==> config.mk <==
export PLATFORM = ihp-sg13g2
export DESIGN_NAME = long_fifo_rd_stream
export DESIGN_NICKNAME = d
export VERILOG_FILES = /design/src/rtl/long_fifo_rd_stream_pkg.sv /design/src/rtl/long_fifo_rd_stream.sv
export SDC_FILE = /design/constraint.sdc
export NUM_CORES = 1
export LEC_CHECK = 0
export ABC_AREA = 1
export BUFFER_PORTS_ARGS = -buffer_cell sg13g2_buf_2
export CAP_MARGIN = 5
export CORE_ASPECT_RATIO = 0.7
export CORE_MARGIN = 20
export CORE_UTILIZATION = 39
export DETAILED_ROUTE_END_ITERATION = 8
export SYNTH_ARGS = -nofsm -noshare
export SYNTH_HDL_FRONTEND = slang
export SYNTH_SLANG_ARGS = --single-unit
==> constraint.sdc <==
create_clock -name clock -period 3.73 [get_ports clock]
set_input_delay 0.1865 -clock clock [delete_from_list [all_inputs] [get_ports clock]]
set_output_delay 0.1865 -clock clock [all_outputs]
set_load 0.01 [all_outputs]
==> src/rtl/long_fifo_rd_stream_pkg.sv <==
// Shared constants for the long FIFO read-side stream adapter.
// The block is family-independent, so this holds only widths common to its users.
package long_fifo_rd_stream_pkg;

    localparam int unsigned WORD_COUNT_W = 32;

endpackage

==> src/rtl/long_fifo_rd_stream.sv <==
// Drains a standard-mode FIFO read port (dout one cycle after rd_en) into a valid/ready
// stream through a small prefetch ring; fifo_rd_en never depends on out_tready.
module long_fifo_rd_stream
    import long_fifo_rd_stream_pkg::*;
#(
    parameter int DSIZE = 10,
    parameter int DEPTH = 4
) (
    input  logic                         clock,
    input  logic                         rst_n,
    input  logic                         flush,
    input  logic                         fifo_empty,
    input  logic [DSIZE-1:0]             fifo_dout,
    output logic                         fifo_rd_en,
    output logic [DSIZE-1:0]             out_tdata,
    output logic                         out_tvalid,
    input  logic                         out_tready,
    output logic [$clog2(DEPTH+1)-1:0]   occupancy,
    output logic [WORD_COUNT_W-1:0]      word_count
);

    localparam int PW = (DEPTH > 1) ? $clog2(DEPTH) : 1;
    localparam int OW = $clog2(DEPTH + 1);
    localparam logic [PW-1:0] LAST_PTR = PW'(DEPTH - 1);
    localparam logic [OW:0]   DEPTH_C  = (OW + 1)'(DEPTH);

    logic [OW-1:0]             r_occ;
    logic                      r_inflight;
    logic                      r_drop;
    logic [PW-1:0]             r_wp;
    logic [PW-1:0]             r_rp;
    logic [DSIZE-1:0]          r_buf [DEPTH];
    logic [WORD_COUNT_W-1:0]   r_word_count;

    logic                      w_capture;
    logic                      w_handshake;
    logic [OW:0]               w_credit;

    function automatic logic [PW-1:0] ptr_inc(input logic [PW-1:0] p);
        return (p == LAST_PTR) ? '0 : p + PW'(1);
    endfunction

    // Credit counts the word still on its way from the FIFO so the ring can never overflow.
    assign w_credit    = {1'b0, r_occ} + {{OW{1'b0}}, r_inflight};
    assign fifo_rd_en  = !fifo_empty && (w_credit < DEPTH_C) && !flush && rst_n;

    assign out_tvalid  = (r_occ != '0);
    assign out_tdata   = out_tvalid ? r_buf[r_rp] : '0;
    assign w_capture   = r_inflight && !r_drop;
    assign w_handshake = out_tvalid && out_tready;
    assign occupancy   = r_occ;
    assign word_count  = r_word_count;

    always_ff @(posedge clock) begin
        if (!rst_n) begin
            r_occ        <= '0;
            r_inflight   <= 1'b0;
            r_drop       <= 1'b0;
            r_wp         <= '0;
            r_rp         <= '0;
            r_word_count <= '0;
        end else begin
            r_inflight <= fifo_rd_en;
            if (w_handshake) begin
                r_word_count <= r_word_count + WORD_COUNT_W'(1);
            end
            if (flush) begin
                r_occ  <= '0;
                r_wp   <= '0;
                r_rp   <= '0;
                r_drop <= r_inflight;
            end else begin
                r_drop <= 1'b0;
                if (w_capture) begin
                    r_wp <= ptr_inc(r_wp);
                end
                if (w_handshake) begin
                    r_rp <= ptr_inc(r_rp);
                end
                case ({w_capture, w_handshake})
                    2'b10:   r_occ <= r_occ + OW'(1);
                    2'b01:   r_occ <= r_occ - OW'(1);
                    default: r_occ <= r_occ;
                endcase
            end
        end
    end

    // Ring storage needs no reset; out_tdata is masked while nothing is buffered.
    always_ff @(posedge clock) begin
        if (w_capture) begin
            r_buf[r_wp] <= fifo_dout;
        end
    end

endmodule

==> flow_summary.ini, run 1 <==
[drt]
route.detailed.drc = 0
vias = 3321
detail-route-antenna-nets = 0
wire_per_inst_um = 19.6
wl_metal2_um = 6690
top_layer = Metal4
first_pass_iters = 4
drt_iter0_drc = 115
wirelength_um = 12700
dr_wl_metal4_um = 149
dr_wl_metal3_um = 5830
viasPerCell = 5.13

[sta]
drv_fanout = 1
hold_viol = 0
finalSetupViolCount = 0
slew_headroom_pct = 88.2
tightestPinTransition_ns = 0.295
finalSetupTns_ns = 0
fin_worst_skew_ns = 0.00375
fin_ws_ns = 1.95
min_period_ns = 1.78
max_freq_mhz = 561
report.final.slew_viol_count = 0
period_share_pct = 47.8
rsz0062_at_grt = false

[setup_path]
cp_num_buf_inv = 0
endpoint_kind = flip-flop
path_class = flip-flop to flip-flop
cp_max_fo = 6
path_cells = nor2_2 > nand2_2 > nand4_1 > nor3_2 > nand4_1 > nor3_2 > nand3_1 > nor3_1 > nor2_1 > nor2_1
cpPeakStageDelay_ns = 0.31
required_ns = 3.90
critPathSlowestCell = nand3_1
path_delay_family = simple AND/OR/NAND/NOR gates
start_kind = flip-flop
critPathArrivalTime_ns = 1.95

[synthesis]
avgSynthCellArea_um2 = 15.3
synth_cells = 468
synth_area_leader_cell = dfrbpq_1
yosysMostFrequentCell = dfrbpq_1
ys.warnings.count = 1
syn_area_mm2 = 0.00716
ys_ff_latch = 83
ys_seq_area_share_pct = 56.8
ys.flop_type = dfrbpq_1
synth_top_cell_area_share_pct = 56.8
ys_top_cells_by_count = dfrbpq_1, nand2_1, inv_1
synthTopCellsByArea = dfrbpq_1, nand2_1, o21ai_1
synth.distinct_cells = 23

[clock_tree]
clk_pin_slew_worst_paths_ns = 0.03
h-tree-depth = 4
cts_tree = done
cts_buffer_depth = 2
clock_latency_ns = 0.29
cts_resized = 0
cts-root-buf = buf_8
cts_setup_buffers = 0
cts_sinks = 83
cts_buffers = 17

[pwr]
ir_worst_vdd_mv = 4.52
leakagePower_nw = 584
power.density_mw_per_mm2 = 248

[finish]
area_delta_synth_final_pct = 28.3
fin_area_mm2 = 0.00919
drive_above_1_share_pct = 13.6
antenna_cells = 0
nNetsFinal = 652
final-instance-count-excl-fill = 648

[global_routing]
grt_pass1_vias = 3465
grtUsageTotal_pct = 5.76
grt_max_degree = 17
grt_pass1_wl_um = 20800
overflow = 0
antenna_found_initial = 0

[place]
finalWeightedCongestion = 0.516
dp.cells = 617
place_area_mm2 = 0.00835
post-dp-hpwl_um = 10000
port_buffers = 61
place_ws_ns = 1.98

[status]
status = finished, violations left
violations = fanout limit

[floorplan]
taps = 0
die-area_mm2 = 0.0310
die_w_um = 202
die_h_um = 153
io_pins = 62
initial_core_util_pct = 40.4
row_count = 29
design.core.area_mm2 = 0.0177

[job]
drv_cap = 0

[hold_path]
hold_path_class = input port to flip-flop
[final timing paths]
check        slack (ns)  cells past startpoint              to          from
min                0.07                      2          r_drop         flush
max                1.95                     10  word_count[23]  occupancy[0]
min reg2reg        0.28                      2     r_buf[0][0]   r_buf[0][0]
max reg2reg        1.95                     10  word_count[23]  occupancy[0]
[layout by cell type, fill, tap and decap left out, types with 23 or more instances in the layout]
cell | synthesis | routed
a21oi_1 | 33 | 33
buf_1 | 16 | 23
buf_2 | 1 | 61
dfrbpq_1 | 83 | 83
inv_1 | 65 | 78
nand2_1 | 72 | 72
nand3_1 | 24 | 24
nor2_1 | 43 | 43
nor3_1 | 27 | 27
o21ai_1 | 55 | 55
tiehi | 1 | 83
[metrics by stage]
stage                     util (%)  hold slack (ns)  power, mW
after detailed placement      47.1            0.280       1.35
after global placement        47.1            0.276       1.35
final                         51.8           0.0700       2.28
after global routing          51.8           0.0507       2.35
after floorplan                  -            0.248       1.32
after CTS                     51.7          0.00260       2.30
[layout make-up]
class | instances | area (um^2)
fill | 1033 | 8540
sequential | 83 | 4070
timing repair buffer | 85 | 737
inverter | 66 | 361
multi-input combinational | 301 | 2600
tie | 83 | 602
clock inverter | 13 | 70.8
clock buffer | 17 | 749
[worst reg2reg max path: cells and delay by family (launching register included)]
| kind | cells | stage delay, ns |
|---|---|---|
| AND/OR/NAND/NOR | 10 | 1.46 |
| flip-flops | 1 | 0.22 |
[where the power goes]
group / switching, mW / total, mW / internal (mW)
Combinational: 0.0563 / 0.0995 / 0.0431
Clock: 0.291 / 0.943 / 0.652
Sequential: 0.0142 / 1.24 / 1.23
[kinds of logic after synthesis]
| kind of cell | count (synthesis) | share of synthesized area, % |
|---|---|---|
| simple gates | 212 | 25.1 |
| compound gates | 89 | 11.3 |
| buf+inv | 83 | 6.79 |
| other cells | 1 | 0.101 |
| flops | 83 | 56.8 |
[metal layers]
metal	track usage, %	vias up
Metal5	0	-
Metal4	0	0
Metal3	9.55	29
Metal2	14.0	1444
Metal1	-	1848
[registers in the layout (all words and copies together), names as in the netlist, named ones only]
name,cells
occupancy,3
r_buf,40
r_drop,1
r_inflight,1
r_rp,2
r_wp,2
word_count,32
[what timing repair did]
| action | in CTS | in global routing |
|---|---|---|
| hold buffers | 0 | 1 |
| endpoints found under the setup margin | 0 | 0 |
| hold endpoints to repair | 0 | 1 |
(Power assumes the default switching activity.)
==> inputs of run 2 (changes only) <==
Clock period 3.73 ns to 1.6 ns, I/O delays scaled along.
==> flow_summary.ini, run 2 (synthesized netlist as in run 1, its figures left out) <==
[status]
status = finished, violations left
violations = fanout limit

[clock_tree]
cts_sinks = 83
cts_buffers = 17
cts_buffer_depth = 2
clk_pin_slew_worst_paths_ns = 0.03
cts_tree = done
cts-root-buf = buf_8
h-tree-depth = 4
clock_latency_ns = 0.29

[drt]
vias = 3539
detail-route-antenna-nets = 0
wirelength_um = 13900
route.detailed.drc = 0
first_pass_iters = 4
drt_iter0_drc = 141
wire_per_inst_um = 20.3
viasPerCell = 5.14

[pwr]
leakagePower_nw = 566
total_power_mw = 5.34
ir_worst_vdd_mv = 5.17
power.density_mw_per_mm2 = 557

[finish]
antenna_cells = 0
largest_reg_flops = 40
largest_register = r_buf
drive_above_1_share_pct = 16.1
fin_area_mm2 = 0.00959
final_common_cell = tiehi
area_delta_synth_final_pct = 33.9
nFillCells = 1008
layout_common_cells = tiehi, dfrbpq_1, inv_1
utilization_pct = 54.1
nNetsFinal = 692

[floorplan]
taps = 0
die_h_um = 153
io_pins = 62
initial_core_util_pct = 40.4
design.core.area_mm2 = 0.0177
die_w_um = 202
row_count = 29
die-area_mm2 = 0.0310

[setup_path]
cpPeakStageDelay_ns = 0.21
critPathArrivalTime_ns = 1.67
reg2reg_from = occupancy[2]
path_class = flip-flop to flip-flop
path_cells = inv_4 > nand2_2 > nand3_1 > nor3_2 > nand3_1 > nor3_2 > nand3_1 > nor3_2 > nand3_1 > a21oi_1
cp-startpoint = occupancy[2]
start_kind = flip-flop
endpoint_kind = flip-flop
critPathSlowestCell = dfrbpq_2
required_ns = 1.76
crit_top_cell = nand3_1
path_delay_family = simple AND/OR/NAND/NOR gates
cp_max_fo = 5
cp_num_buf_inv = 1

[sta]
finalSetupViolCount = 0
max_freq_mhz = 663
tightestPinTransition_ns = 0.382
slew_headroom_pct = 84.7
hold_viol = 0
drv_fanout = 1
min_period_ns = 1.51
report.final.slew_viol_count = 0
rsz0062_at_grt = true
fin_ws_ns = 0.0924
period_share_pct = 94.2
fin_worst_skew_ns = 0.00381
finalSetupTns_ns = 0

[global_routing]
grt_pass1_vias = 3677
metal2_usage_pct = 14.9
overflow = 0
use_metal3_pct = 10.5
grt_max_degree = 17
top_usage_layer = Metal2
grt_use_metal4_pct = 0
antenna_found_initial = 0
grt_pass1_wl_um = 22400
grtUsageTotal_pct = 6.22

[place]
post-dp-hpwl_um = 10600
finalWeightedCongestion = 0.511
place_ws_ns = 0.0568
port_buffers = 61
place_area_mm2 = 0.00850

[hold_path]
worstHoldStart = fifo_dout[1]
hold_path_class = input port to flip-flop

[job]
drv_cap = 0
-- run 2: timing repair --
action | 4_1_cts | 5_1_grt
resized for setup | 0 | 21
endpoints found under the hold margin | 6 | 0
setup endpoints to repair | 0 | 14
hold buffers | 3 | 0
setup buffers | 0 | 22
-- run 2: stage by stage --
stage | hold slack, ns | instances
after floorplan | 0.141 | 550
after global placement | 0.212 | 634
after detailed placement | 0.217 | 634
after CTS | 0.0108 | 667
after global routing | 0.0128 | 688
final | 0.0261 | 688
-- run 2: layout make-up --
cell class	count	area, um^2	area share, %
clock buffers	17	749	7.81
tie cells	83	602	6.28
clock inverters	13	70.8	0.738
flip-flops and latches	83	4080	42.5
inverters	66	370	3.86
repair buffers	125	1080	11.2
multi-input cells	301	2640	27.6
-- run 2: worst min-delay path: stages --
cell and delay, ns:
buf_2 0.06, inv_1 0.07, o21ai_1 0.07
-- run 2: final timing paths --
| check | slack [ns] | cells after the start | to |
|---|---|---|---|
| worst max-delay path | 0.09 | 10 | word_count[21] |
| worst min-delay path | 0.03 | 3 | r_buf[0][1] |
| worst max register to register | 0.09 | 10 | word_count[21] |
| worst min register to register | 0.29 | 2 | r_buf[1][6] |
-- run 2: power by group --
part	internal, mW	switching [mW]
Sequential	2.86	0.0344
Combinational	0.108	0.138
Clock	1.52	0.678
-- run 2: per-layer routing --
metal   up-vias  wire (um)
Metal5        -          0
Metal1     1926          -
Metal2     1575       7190
Metal4        0        259
Metal3       38       6490
==> inputs of run 3 (changes only) <==
--- a/constraint.sdc
+++ b/constraint.sdc
@@ -3,2 +3,2 @@
 set_output_delay 0.08 -clock clock [all_outputs]
-set_load 0.01 [all_outputs]
+set_load 0.05 [all_outputs]
==> flow_summary.ini, run 3 (synthesized netlist as in run 1, its figures left out) <==
[drt]
detail-route-antenna-nets = 0
drt_iter0_drc = 156
first_pass_iters = 4
vias = 3458
route.detailed.drc = 0
viasPerCell = 5.13
wirelength_um = 13700
wire_per_inst_um = 20.3

[sta]
slew_headroom_pct = 85.7
fin_worst_skew_ns = 0.00450
max_freq_mhz = 659
min_period_ns = 1.52
rsz0062_at_grt = true
tightestPinTransition_ns = 0.357
report.final.slew_viol_count = 0
finalSetupViolCount = 0
drv_fanout = 1
period_share_pct = 94.9
hold_viol = 0

[clock_tree]
h-tree-depth = 4
cts-root-buf = buf_8
cts_tree = done
cts_buffer_depth = 2
clock_latency_ns = 0.30
clk_pin_slew_worst_paths_ns = 0.03
cts_sinks = 83
cts_buffers = 17

[finish]
nFillCells = 1051
utilization_pct = 53.4
nNetsFinal = 678
antenna_cells = 0
final_common_cell = tiehi
fin_area_mm2 = 0.00947
layout_common_cells = tiehi, dfrbpq_1, inv_1
largest_register = r_buf
area_delta_synth_final_pct = 32.2
drive_above_1_share_pct = 16.9
largest_reg_flops = 40

[place]
port_buffers = 61
place_area_mm2 = 0.00844
finalWeightedCongestion = 0.503
post-dp-hpwl_um = 10600

[global_routing]
grt_max_degree = 17
grt_pass1_vias = 3543
grtUsageTotal_pct = 6.17
antenna_found_initial = 0
overflow = 0
grt_pass1_wl_um = 21900

[pwr]
clkPwrFrac_pct = 41.1
power.density_mw_per_mm2 = 568
p_int_mw = 4.49
p_switching_mw = 0.897
leakagePower_nw = 563
p_sw_share_pct = 16.7
comb_power_share_pct = 5.1
seqPwrFrac_pct = 53.8
ir_worst_vdd_mv = 12.2

[setup_path]
reg2reg_from = occupancy[0]
required_ns = 1.78
cp_max_fo = 6
cp-startpoint = occupancy[0]
endpoint_kind = flip-flop
critPathArrivalTime_ns = 1.70
path_class = flip-flop to flip-flop
start_kind = flip-flop

[hold_path]
worstHoldStart = fifo_dout[9]
hold_path_class = input port to flip-flop

[floorplan]
die-area_mm2 = 0.0310
die_w_um = 202
initial_core_util_pct = 40.4
design.core.area_mm2 = 0.0177
row_count = 29
die_h_um = 153
taps = 0
io_pins = 62

[status]
violations = fanout limit
status = finished, violations left

[job]
drv_cap = 0
-- run 3: cell type report --
class | count | area, um^2 | area share (%)
Clock buffer | 17 | 749 | 7.91
Sequential cell | 83 | 4080 | 43.1
Clock inverter | 13 | 70.8 | 0.747
Timing Repair Buffer | 111 | 956 | 10.1
Multi-Input combinational cell | 301 | 2650 | 27.9
Tie cell | 83 | 602 | 6.36
Inverter | 66 | 367 | 3.87
-- run 3: worst paths after layout --
| check | to | slack [ns] | cells past startpoint |
|---|---|---|---|
| max | word_count[19] | 0.08 | 13 |
| min | r_buf[0][9] | 0.02 | 3 |
| max reg2reg | word_count[19] | 0.08 | 13 |
| min reg2reg | r_inflight | 0.28 | 1 |
-- run 3: metal layers --
metal	share of wire (%)	GRT usage, %	vias up	wire length (um)
Metal1	-	-	1896	-
Metal2	53	15.1	1523	7330
Metal3	45	10.1	39	6230
Metal4	1.0	0	0	141
Metal5	0	0	-	0
-- run 3: what timing repair did --
action                                  4_1_cts  5_1_grt
hold buffers                                  3        0
endpoints found under the setup margin        1       12
setup buffers                                 1       13
pin swaps                                     1       14
gates resized for setup                       0       17
hold endpoints to repair                      7        0
-- run 3: critical path: stages, from the launching register on --
cell	delay [ns]
dfrbpq_2	0.21
nor2_2	0.06
nand2_2	0.04
nand4_1	0.19
nor3_2	0.17
nand4_1	0.12
buf_2	0.12
nor3_2	0.08
nand3_1	0.08
buf_2	0.12
nor2_2	0.08
nand2_1	0.06
nand2_1	0.04
nor2_1	0.04
-- run 3: stage by stage --
step	total power, mW	TNS, ns	worst slack [ns]	hold slack [ns]	std cells
CTS	5.43	0	0.00862	0.00902	661
global placement	3.18	0	0.0875	0.214	627
floorplan	3.10	-0.0591	-0.0253	0.141	550
global route	5.56	-0.309	-0.0754	0.00763	674
finish	5.38	0	0.0821	0.0244	674
detailed placement	3.18	0	0.0251	0.218	627
-- run 3: power by group through the flow --
stage | clock network [mW] | logic [mW] | registers [mW]
2_1_floorplan | 0 | 0.191 | 2.91
3_3_place_gp | 0 | 0.261 | 2.91
3_5_place_dp | 0 | 0.266 | 2.92
4_1_cts | 2.26 | 0.272 | 2.89
5_1_grt | 2.34 | 0.309 | 2.90
6_report | 2.21 | 0.275 | 2.90
